<file path="config.mk">
export PLATFORM = asap7
export DESIGN_NAME = uart_rx_os16
export DESIGN_NICKNAME = d
export VERILOG_FILES = /design/src/rtl/uart_rx_os16.sv
export SDC_FILE = /design/constraint.sdc
export NUM_CORES = 1
export LEC_CHECK = 0
export BUFFER_PORTS_ARGS = -buffer_cell BUFx4_ASAP7_75t_R
export CAP_MARGIN = 25
export CORE_MARGIN = 2.5
export CORE_UTILIZATION = 40
export CORNER = TC
export CTS_CLUSTER_DIAMETER = 20
export CTS_CLUSTER_SIZE = 14
export DETAILED_ROUTE_END_ITERATION = 8
export GPL_ROUTABILITY_DRIVEN = 0
export HOLD_SLACK_MARGIN = 5.0
export PLACE_DENSITY = 0.65
export SKIP_LAST_GASP = 1
export SYNTH_ARGS = -nofsm -noshare
export SYNTH_HDL_FRONTEND = slang
export SYNTH_SLANG_ARGS = --single-unit
</file>
<file path="constraint.sdc">
# times in ps, capacitances in fF
create_clock -name clk -period 330 [get_ports clk]
set_input_delay 16.5 -clock clk [delete_from_list [all_inputs] [get_ports clk]]
set_output_delay 16.5 -clock clk [all_outputs]
set_load 10 [all_outputs]
</file>
<file path="src/rtl/uart_rx_os16.sv">
// uart_rx_os16: 16x oversampling UART receiver for 8 data bits, even parity and 1 stop bit.
// Bytes go downstream over a valid/ready handshake with parity/framing flags and an overrun pulse.
module uart_rx_os16 #(
    parameter int unsigned CLKS_PER_TICK = 27
) (
    input  logic       clk,
    input  logic       rst,
    input  logic       rx,
    input  logic       ready,
    output logic [7:0] data,
    output logic       valid,
    output logic       parity_err,
    output logic       frame_err,
    output logic       overrun,
    output logic       busy
);

    localparam int unsigned TW = (CLKS_PER_TICK > 1) ? $clog2(CLKS_PER_TICK) : 1;
    localparam logic [TW-1:0] TICK_LAST = TW'(CLKS_PER_TICK - 1);

    localparam logic [2:0] ST_IDLE   = 3'd0;
    localparam logic [2:0] ST_START  = 3'd1;
    localparam logic [2:0] ST_DATA   = 3'd2;
    localparam logic [2:0] ST_PARITY = 3'd3;
    localparam logic [2:0] ST_STOP   = 3'd4;

    logic          rx_m;
    logic          rx_s;
    logic [1:0]    sync_fill;
    logic [TW-1:0] tick_cnt;
    logic          tick;
    logic [2:0]    state;
    logic [3:0]    samp_cnt;
    logic [2:0]    bit_idx;
    logic [7:0]    shift_reg;
    logic          par_bit;
    logic          armed;
    logic          mid_sample;
    logic          load;

    // Two-flop synchronizer; sync_fill marks when rx_s carries a real line sample
    // rather than its reset value, so the reset 1 cannot arm the receiver.
    always_ff @(posedge clk or negedge rst) begin
        if (!rst) begin
            rx_m      <= 1'b1;
            rx_s      <= 1'b1;
            sync_fill <= 2'b00;
        end else begin
            rx_m      <= rx;
            rx_s      <= rx_m;
            sync_fill <= {sync_fill[0], 1'b1};
        end
    end

    // Free-running 1/16-bit tick divider.
    always_ff @(posedge clk or negedge rst) begin
        if (!rst) begin
            tick_cnt <= '0;
        end else if (tick) begin
            tick_cnt <= '0;
        end else begin
            tick_cnt <= tick_cnt + 1'b1;
        end
    end

    always_comb begin
        tick       = (tick_cnt == TICK_LAST);
        mid_sample = tick && (samp_cnt == 4'd15);
        load       = (state == ST_STOP) && mid_sample;
        busy       = (state != ST_IDLE);
    end

    // Arm start detection once the synchronized line has been seen idle-high.
    always_ff @(posedge clk or negedge rst) begin
        if (!rst) begin
            armed <= 1'b0;
        end else if ((state == ST_IDLE) && sync_fill[1] && rx_s) begin
            armed <= 1'b1;
        end
    end

    // Frame state machine: start validation at mid-start, then one sample per bit at count 15.
    always_ff @(posedge clk or negedge rst) begin
        if (!rst) begin
            state     <= ST_IDLE;
            samp_cnt  <= '0;
            bit_idx   <= '0;
            shift_reg <= '0;
            par_bit   <= 1'b0;
        end else begin
            case (state)
                ST_IDLE: begin
                    samp_cnt <= '0;
                    if (armed && !rx_s) begin
                        state <= ST_START;
                    end
                end
                ST_START: begin
                    if (tick) begin
                        if (samp_cnt == 4'd7) begin
                            if (!rx_s) begin
                                samp_cnt <= '0;
                                bit_idx  <= '0;
                                state    <= ST_DATA;
                            end else begin
                                state <= ST_IDLE;
                            end
                        end else begin
                            samp_cnt <= samp_cnt + 1'b1;
                        end
                    end
                end
                ST_DATA: begin
                    if (tick) begin
                        samp_cnt <= samp_cnt + 1'b1;
                        if (samp_cnt == 4'd15) begin
                            shift_reg <= {rx_s, shift_reg[7:1]};
                            bit_idx   <= bit_idx + 1'b1;
                            if (bit_idx == 3'd7) begin
                                state <= ST_PARITY;
                            end
                        end
                    end
                end
                ST_PARITY: begin
                    if (tick) begin
                        samp_cnt <= samp_cnt + 1'b1;
                        if (samp_cnt == 4'd15) begin
                            par_bit <= rx_s;
                            state   <= ST_STOP;
                        end
                    end
                end
                ST_STOP: begin
                    if (tick) begin
                        samp_cnt <= samp_cnt + 1'b1;
                        if (samp_cnt == 4'd15) begin
                            state <= ST_IDLE;
                        end
                    end
                end
                default: begin
                    state <= ST_IDLE;
                end
            endcase
        end
    end

    // Output slot: load at mid-stop unless still occupied and not being accepted this cycle.
    always_ff @(posedge clk or negedge rst) begin
        if (!rst) begin
            data       <= '0;
            valid      <= 1'b0;
            parity_err <= 1'b0;
            frame_err  <= 1'b0;
            overrun    <= 1'b0;
        end else begin
            overrun <= 1'b0;
            if (load) begin
                if (!valid || ready) begin
                    data       <= shift_reg;
                    parity_err <= ^{shift_reg, par_bit};
                    frame_err  <= ~rx_s;
                    valid      <= 1'b1;
                end else begin
                    overrun <= 1'b1;
                end
            end else if (valid && ready) begin
                valid <= 1'b0;
            end
        end
    end

endmodule

</file>
==> impl_metrics.yaml, run 1 <==
detailed_routing:
  viasPerCell: 5.86
  ant_nets: 0
  m4_length_um: 44
  wl_m3_um: 254
  wl_per_cell_um: 1.54
  drt_iter0_drc: 62
  wl_um: 533
  route.vias.total: 2035
  drcViolationCount: 0
  wirelength_m2_um: 224
  dr.pass1.iters: 2
yosys:
  ys_seq_elements: 41
  syn-instance-count: 209
  synth_warnings: 1
  syn-cell-area_um2: 31.4
  yosysSeqAreaShare: 0.495
  ys_types: 30
  synth_area_per_cell_um2: 0.150
run_status:
  status: "finished clean"
cells_and_area:
  layout-drive-gt1-share: 0.307
  nets: 287
  num_antenna_cells: 0
  area_growth_pct: 21.4
  postLayoutCellArea_um2: 38.1
  utilization: 0.501
min_path:
  hold_class: "in -> reg"
cts:
  cts_buffers: 5
  postCtsSetupRepairBufs: 0
  cts.sinks: 41
  clk_latency_ps: 54
  root_buffer: "BUFx2"
  cts_tree: "built"
  clk_pin_slew_ps: 36
  htree_num_levels: 2
  cts-resized-gates: 0
  clockBufferDepth: 2
  hold_buffers: 9
placement:
  preCtsSetupSlack_ps: 27.5
  placed_area_um2: 36.7
  post-dp-hpwl_um: 392
  portBuffers: 16
sta:
  setup_viol: 0
  relSlewSlack: 0.459
  postLayoutSetupSlackWorst_ps: 21.0
  final-hold-violation-count: 0
  slew_viol_final: 0
  fin_tns_setup_ps: 0
  period_share: 0.936
  tightest_slew_ps: 173
  max_freq_mhz: 3240
  timing.hold.ws_ps: 16.3
  rsz0062_at_grt: "false"
  fin_skew_ps: 6.19
  period_needed_ps: 309
job:
  maxCapViolCount: 0
global_routing:
  grt_max_degree: 40
  grt_pass1_wl_um: 884
  grt_usage: 0.0347
  overflow: 0
  first_global_vias: 1848
worst_setup_path:
  cp-end-kind: "register"
  crit_type: "reg -> reg"
  r2r_slack_ps: 21
  worst-endpoint-arrival_ps: 348
  path_max_fanout: 6
  startpoint_type: "register"
  worstPathRequired_ps: 369
floorplan:
  die_w_um: 13.9
  initial_utilization: 0.413
  io_pins: 17
  die_area_um2: 192
  die_h_um: 13.9
  num_rows: 32
  fp.coreArea_um2: 76.0
power_and_ir_drop:
  p_per_area_nw_per_um2: 8580
  peakVddDrop_v: 0.00253
  leakage_nw: 29.6
## cells in the final DEF, fill, tap and decap left out, types with 4 or more instances in the layout
cell	count
TIEHIx1	42
DFFASRHQNx1	41
INVx1	31
NAND2x1	20
BUFx4	16
OA21x2	15
BUFx2	15
AND2x2	10
AO21x1	9
XNOR2x2	9
NOR2x1	8
AOI21x1	8
OR3x1	7
OR4x1	7
BUFx3	7
OR2x2	5
OA211x2	4
## cell type report
type,instances,area (um^2)
repair buffers,34,3.12
multi-input cells,128,13.7
well taps,64,1.87
clock inverters,1,0.0729
fillers,400,38.0
tie cells,42,1.84
flip-flops and latches,41,15.5
inverters,31,1.36
clock buffers,6,0.569
## cells by family after synthesis
| group | share of synthesized area |
|---|---|
| AOI/OAI and AO/OA | 0.159 |
| xor gates and xnor gates | 0.0511 |
| adders and majority gates | 0.00418 |
| buffers and inverters | 0.0660 |
| DFF | 0.495 |
| other | 0.00139 |
| and+or+nand+nor | 0.223 |
## through the flow
stage                     cells  power [mW]
after detailed placement    330       0.252
after global placement      330       0.251
after floorplan             250       0.232
after global routing        347       0.340
final                       347       0.327
after CTS                   346       0.329
## critical path, stage by stage, from the launching register on
cell and delay, ps:
DFFASRHQNx1 84, OR3x1 42, OR5x1 66, OR5x1 64, NAND2x1 16, OA21x2 23
## path summary, 6_finish.rpt
| kind | startpoint | end | cells past startpoint |
|---|---|---|---|
| setup / recovery | samp_cnt[0] | par_bit | 5 |
| hold / removal | rx | rx_m | 4 |
| setup reg to reg | samp_cnt[0] | par_bit | 5 |
| hold reg to reg | rx_m | rx_s | 1 |
| max in group asynchronous | rst | sync_fill[1] | 5 |
| min in group asynchronous | rst | rx_s | 5 |
## per-layer routing
layer,share of wire,global-route usage,up-vias
M1,-,-,798
M2,0.42,0.0799,1130
M3,0.48,0.0669,94
M4,0.083,0.0134,13
M5,0.017,0.00870,0
M6,0,0,0
M7,0,0,-
## cell usage after synthesis
cell type | instances | area [um^2]
DFFASRHQNx1 | 41 | 15.5
INVx1 | 31 | 1.36
NAND2x1 | 20 | 1.75
OA21x2 | 15 | 1.53
AND2x2 | 10 | 0.875
AO21x1 | 9 | 0.787
XNOR2x2 | 9 | 1.44
AOI21x1 | 8 | 0.933
NOR2x1 | 8 | 0.700
OR3x1 | 7 | 0.612
OR4x1 | 7 | 0.714
OR2x2 | 5 | 0.437
BUFx3 | 4 | 0.350
OA211x2 | 4 | 0.467
AND3x1 | 3 | 0.262
AND4x1 | 3 | 0.306
BUFx2 | 3 | 0.219
OAI21x1 | 3 | 0.350
OAI22x1 | 3 | 0.437
OR5x1 | 3 | 0.350
AND5x1 | 2 | 0.233
AOI211x1 | 2 | 0.350
NAND3x1 | 2 | 0.321
AND5x2 | 1 | 0.292
AO22x1 | 1 | 0.131
BUFx6f | 1 | 0.146
MAJx2 | 1 | 0.131
NOR3x1 | 1 | 0.160
TIEHIx1 | 1 | 0.0437
XOR2x2 | 1 | 0.160
## where the power goes
group | internal (mW) | switching [mW] | leakage (nW)
combinational | 0.0505 | 0.0694 | 22.4
clock | 0.0294 | 0.0465 | 0.725
sequential | 0.117 | 0.0144 | 6.48
total | 0.197 | 0.130 | 29.6
No activity file was read; power rests on OpenSTA's default activity.
==> run 2: changes to the inputs <==
--- a/config.mk
+++ b/config.mk
@@ -15,7 +15,6 @@
 export DETAILED_ROUTE_END_ITERATION = 8
 export GPL_ROUTABILITY_DRIVEN = 0
 export HOLD_SLACK_MARGIN = 5.0
-export PLACE_DENSITY = 0.65
 export SKIP_LAST_GASP = 1
 export SYNTH_ARGS = -nofsm -noshare
 export SYNTH_HDL_FRONTEND = slang
==> run 2 against run 1 <==
Net effect:
- sequential power hardly changed
- clock power is 1% higher
- combinational power fell by 5%
- critical endpoint unchanged
- via count is 0.39% lower
- maximum frequency down 0.87%
- clock skew up 0.15 ps
- cell area down 0.61%
- cell count is 0.58% lower
- largest cell class unchanged
- register-to-register slack worse by 3 ps
==> impl_metrics.yaml, run 2 (synthesis gave the netlist of run 1 again) <==
floorplan:
  fp.coreArea_um2: 76.0
  die_h_um: 13.9
  io_pins: 17
  die_area_um2: 192
  initial_utilization: 0.413
  die_w_um: 13.9
  num_rows: 32
power_and_ir_drop:
  p_per_area_nw_per_um2: 8560
  p_int_mw: 0.194
  combPwrFrac: 0.353
  switching_share: 0.401
  p_sw_mw: 0.130
  p_seq_frac: 0.410
  peakVddDrop_v: 0.00230
  total_power_mw: 0.324
  leakage_nw: 29.0
  clockPowerShare: 0.237
sta:
  period_share: 0.945
  tightest_slew_ps: 166
  slew_viol_final: 0
  relSlewSlack: 0.480
  fin_skew_ps: 6.35
  final-hold-violation-count: 0
  rsz0062_at_grt: "false"
  fin_tns_setup_ps: 0
  max_freq_mhz: 3210
  setup_viol: 0
  period_needed_ps: 312
min_path:
  hold_class: "in -> reg"
  min_to: "rx_m"
  min_from: "rx"
  hold_depth: 4
detailed_routing:
  wl_per_cell_um: 1.55
  viasPerCell: 5.88
  drt_iter0_drc: 28
  wl_m3_um: 267
  wirelength_m2_um: 217
  m4_length_um: 39
  dr.pass1.iters: 2
  route.vias.total: 2027
  ant_nets: 0
  wl_um: 535
  drcViolationCount: 0
cts:
  htree_num_levels: 2
  clockBufferDepth: 2
  cts.sinks: 41
  clk_latency_ps: 55
  cts_tree: "built"
  root_buffer: "BUFx2"
  cts_buffers: 5
  clk_pin_slew_ps: 36
job:
  maxCapViolCount: 0
worst_setup_path:
  path_buf_inv: 0
  worstPathRequired_ps: 367
  critPathSlowestCell: "DFFASRHQNx1"
  r2r-end: "par_bit"
  reg2reg_depth: 5
  critPathMaxStageDelay_ps: 83
  crit_path_frequent_cell: "OR5x1"
  startpoint_type: "register"
  path_max_fanout: 6
  r2r-start: "samp_cnt[0]"
  r2r_slack_ps: 18
  crit_chain: "OR3x1 -> OR5x1 -> OR5x1 -> NAND2x1 -> OA21x2"
  worst-endpoint-arrival_ps: 349
  path_delay_family: "simple AND/OR/NAND/NOR gates"
  crit_type: "reg -> reg"
  cp-end-kind: "register"
global_routing:
  grt_usage: 0.0355
  overflow: 0
  grt_max_degree: 40
  grt_pass1_wl_um: 904
  first_global_vias: 1859
cells_and_area:
  nets: 285
  fillers: 421
  layout_commonest_cell: "TIEHIx1"
  area_growth_pct: 20.6
  layout-drive-gt1-share: 0.302
  utilization: 0.498
  multi_input_area_um2: 13.7
  num_antenna_cells: 0
  layout_common_cells: "TIEHIx1, DFFASRHQNx1, INVx1"
  ff_latch_area_um2: 15.5
run_status:
  status: "finished clean"
placement:
  portBuffers: 16
  post-dp-hpwl_um: 391
[run 2: how the worst max path moves through the flow]
stage	start	end	slack (ps)	depth (start not counted)
after floorplan	samp_cnt[2]	par_bit	36	5
after global placement	tick_cnt[1]	frame_err	27	5
after detailed placement	tick_cnt[1]	frame_err	23	5
after CTS	tick_cnt[1]	frame_err	17	5
after global routing	tick_cnt[1]	frame_err	10	5
final	samp_cnt[0]	par_bit	18	5
[run 2: layer usage]
metal,up-vias,global-route usage,share of wire
M1,794,-,-
M7,-,0,0
M5,0,0.0114,0.019
M3,79,0.0697,0.50
M6,0,0,0
M2,1139,0.0800,0.41
M4,15,0.0116,0.073
[run 2: cell type report]
class / count / share of cell area
Inverter: 31 / 0.0358
Timing Repair Buffer: 32 / 0.0762
Sequential cell: 41 / 0.410
Tie cell: 42 / 0.0485
Multi-Input combinational cell: 128 / 0.363
Clock buffer: 6 / 0.0150
Tap cell: 64 / 0.0493
Clock inverter: 1 / 0.00193
[run 2: power groups by stage]
stage               sequential (mW)  combinational, mW  clock [mW]
CTS                           0.133              0.115      0.0782
finish                        0.133              0.114      0.0769
detailed placement            0.136              0.113           0
global placement              0.136              0.112           0
floorplan                     0.133             0.0983           0
global route                  0.134              0.121      0.0826
[run 2: metrics by stage]
step	setup slack, ps	instances	hold slack, ps	cell area (um^2)
after CTS	17.4	344	5.33	37.8
after global placement	27.0	328	29.1	36.5
after global routing	9.73	345	11.7	37.9
after floorplan	36.4	250	-10.2	33.2
final	18.3	345	15.0	37.9
after detailed placement	23.2	328	29.1	36.5
[run 2: timing repair]
action,CTS,global route
hold endpoints to repair,44,2
hold buffers,9,1
setup buffers,0,0
resized for setup,0,0
[run 2: worst min-delay path, cell delays in order]
cell   delay (ps)
BUFx2          15
BUFx2          17
BUFx4          24
BUFx2          18
==> run 3: changes to the inputs <==
--- a/config.mk
+++ b/config.mk
@@ -5,6 +5,7 @@
 export SDC_FILE = /design/constraint.sdc
 export NUM_CORES = 1
 export LEC_CHECK = 0
+export ABC_AREA = 1
 export BUFFER_PORTS_ARGS = -buffer_cell BUFx4_ASAP7_75t_R
 export CAP_MARGIN = 25
 export CORE_MARGIN = 2.5
==> run 3 against run 2 <==
Net effect:
- sequential power about the same
- die area grew 2.7%
- non-clock buffer count is 3 lower
- combinational power up 46%
- cell count rose by 2.9%
- maximum frequency increased by 2.4%
- synthesized cell count increased by 4.3%
- clock power fell by 0.9%
- routed wire length shrank 2.8%
- utilization is 0.63 points higher
- setup slack gained 7.2 ps
- count of clock-buffer cells in the layout increased by 1
- critical endpoint is now busy
==> impl_metrics.yaml, run 3 <==
run_status:
  status: "finished clean"
sta:
  period_share: 0.923
  postLayoutSetupSlackWorst_ps: 25.4
  fin_skew_ps: 6.86
  period_needed_ps: 305
  setup_viol: 0
  final-hold-violation-count: 0
  relSlewSlack: 0.461
  max_freq_mhz: 3280
  rsz0062_at_grt: "false"
  slew_viol_final: 0
  timing.hold.ws_ps: 15.5
  tightest_slew_ps: 172
  fin_tns_setup_ps: 0
cells_and_area:
  num_antenna_cells: 0
  instances_no_fill: 355
  multi_input_area_um2: 14.8
  nets: 294
  layout_common_cells: "OAI21x1, TIEHIx1, DFFASRHQNx1"
  fillers: 459
  ff_latch_area_um2: 15.5
  area_growth_pct: 19.3
  layout-drive-gt1-share: 0.247
  layout_commonest_cell: "OAI21x1"
detailed_routing:
  drt_iter0_drc: 54
  route.vias.total: 1972
  drcViolationCount: 0
  dr.pass1.iters: 4
  viasPerCell: 5.55
  wl_per_cell_um: 1.46
  wl_um: 520
  ant_nets: 0
cts:
  root_buffer: "BUFx2"
  clk_pin_slew_ps: 36
  cts_buffers: 5
  clockBufferDepth: 2
  clk_latency_ps: 55
  htree_num_levels: 2
  cts_tree: "built"
  cts.sinks: 41
yosys:
  syn-cell-area_um2: 32.7
  synth_area_per_cell_um2: 0.150
  synth_top_area_frac: 0.475
  netlist_top_cells_area: "DFFASRHQNx1, OAI21x1, XOR2x2, NAND2x1, INVx1"
  async_flop_share: 1.00
  ys_types: 28
  syn-instance-count: 218
  yosysSeqAreaShare: 0.475
  ys_seq_elements: 41
  yosysMostFrequentCell: "OAI21x1"
  ys.flop_type: "DFFASRHQNx1"
  synth_commonest_cells: "OAI21x1, DFFASRHQNx1, INVx1, NAND2x1, AO21x1"
  yosys.area.top_type: "DFFASRHQNx1"
  synth_warnings: 1
power_and_ir_drop:
  combPwrFrac: 0.447
  p_per_area_nw_per_um2: 9560
  peakVddDrop_v: 0.00279
  clockPowerShare: 0.204
  p_sw_mw: 0.169
  switching_share: 0.453
  p_int_mw: 0.204
  leakage_nw: 27.0
  p_seq_frac: 0.349
floorplan:
  die_w_um: 14.0
  die_h_um: 14.0
  die_area_um2: 197
  initial_utilization: 0.423
  num_rows: 32
  io_pins: 17
  fp.coreArea_um2: 77.4
worst_setup_path:
  worstPathRequired_ps: 314
  r2r-start: "tick_cnt[0]"
  crit_type: "reg -> out"
  cp-end-kind: "output pin"
  startpoint_type: "register"
  r2r_slack_ps: 37
  path_max_fanout: 5
  reg2reg_depth: 8
  worst-endpoint-arrival_ps: 288
  r2r-end: "shift_reg[7]"
global_routing:
  grt_usage: 0.0348
  grt_pass1_wl_um: 890
  overflow: 0
  first_global_vias: 1796
  grt_max_degree: 40
job:
  maxCapViolCount: 0
placement:
  dp.cells: 339
  post-dp-hpwl_um: 394
  preCtsSetupSlack_ps: 41.2
  portBuffers: 16
min_path:
  hold_depth: 4
  min_to: "rx_m"
  min_from: "rx"
  hold_class: "in -> reg"
==> run 3: changes by cell type in the layout (fill, tap and decap cells not counted), moves of 4 or more <==
cell     previous run  this run
XNOR2x2             9         0
XOR2x2              1        11
AO21x1              9        13
OA211x2             4         0
OAI21x1             3        44
OA21x2             15         7
OR3x1               7         2
AND2x2             10         3
AOI21x1             8         3
OR4x1               7         2
==> run 3: per-stage QoR <==
stage / util / instance area [um^2] / total power, mW
5_1_grt: 0.504 / 39.0 / 0.390
6_report: 0.504 / 39.0 / 0.373
3_3_place_gp: 0.488 / 37.8 / 0.300
4_1_cts: 0.504 / 39.0 / 0.377
2_1_floorplan: - / 34.5 / 0.275
3_5_place_dp: 0.488 / 37.8 / 0.300
==> run 3: worst max-delay path by stage <==
stage	from	end	slack, ps	cells after the start
final	state[0]	busy	25	4
after global routing	state[0]	busy	6	4
after CTS	state[0]	busy	22	4
after detailed placement	tick_cnt[0]	parity_err	41	7
after global placement	samp_cnt[0]	data[6]	43	7
after floorplan	tick_cnt[0]	data[2]	65	9
==> run 3: timing repair <==
| action | 4_1_cts | 5_1_grt |
|---|---|---|
| resized for setup | 0 | 0 |
| setup buffers | 0 | 0 |
| endpoints found under the hold margin | 42 | 0 |
| hold buffers | 8 | 0 |
==> run 3: critical path: stages (launching register included) <==
cell	delay, ps
DFFASRHQNx1	82
INVx1	37
NOR2x1	31
INVx1	36
BUFx4	47
==> run 3: layout make-up <==
type | instances | area share
Clock buffer | 7 | 0.0157
Timing Repair Buffer | 29 | 0.0680
Multi-Input combinational cell | 134 | 0.379
Tap cell | 64 | 0.0478
Sequential cell | 41 | 0.398
Tie cell | 42 | 0.0471
Clock inverter | 1 | 0.00187
Inverter | 37 | 0.0429
==> run 3: routing by layer <==
layer,wire (um),share of wire,track usage
M2,239,0.46,0.0884
M3,241,0.46,0.0603
M4,30,0.058,0.0116
M5,8,0.015,0.00980
M6,0,0,0
M7,0,0,0
==> run 3: power groups by stage <==
stage	Clock, mW	Combinational [mW]	Sequential (mW)
floorplan	0	0.142	0.133
global placement	0	0.166	0.134
detailed placement	0	0.166	0.134
CTS	0.0786	0.168	0.130
global route	0.0832	0.176	0.131
finish	0.0762	0.167	0.130
==> run 3: cells by family (layout without fill, tap and decap cells) <==
group	after synthesis	count (layout)	share of synthesized area
simple gates	55	55	0.170
xor+xnor	11	11	0.0539
flops	41	41	0.475
buf+inv	42	74	0.0722
compound gates	68	68	0.228
other cells	1	42	0.00134
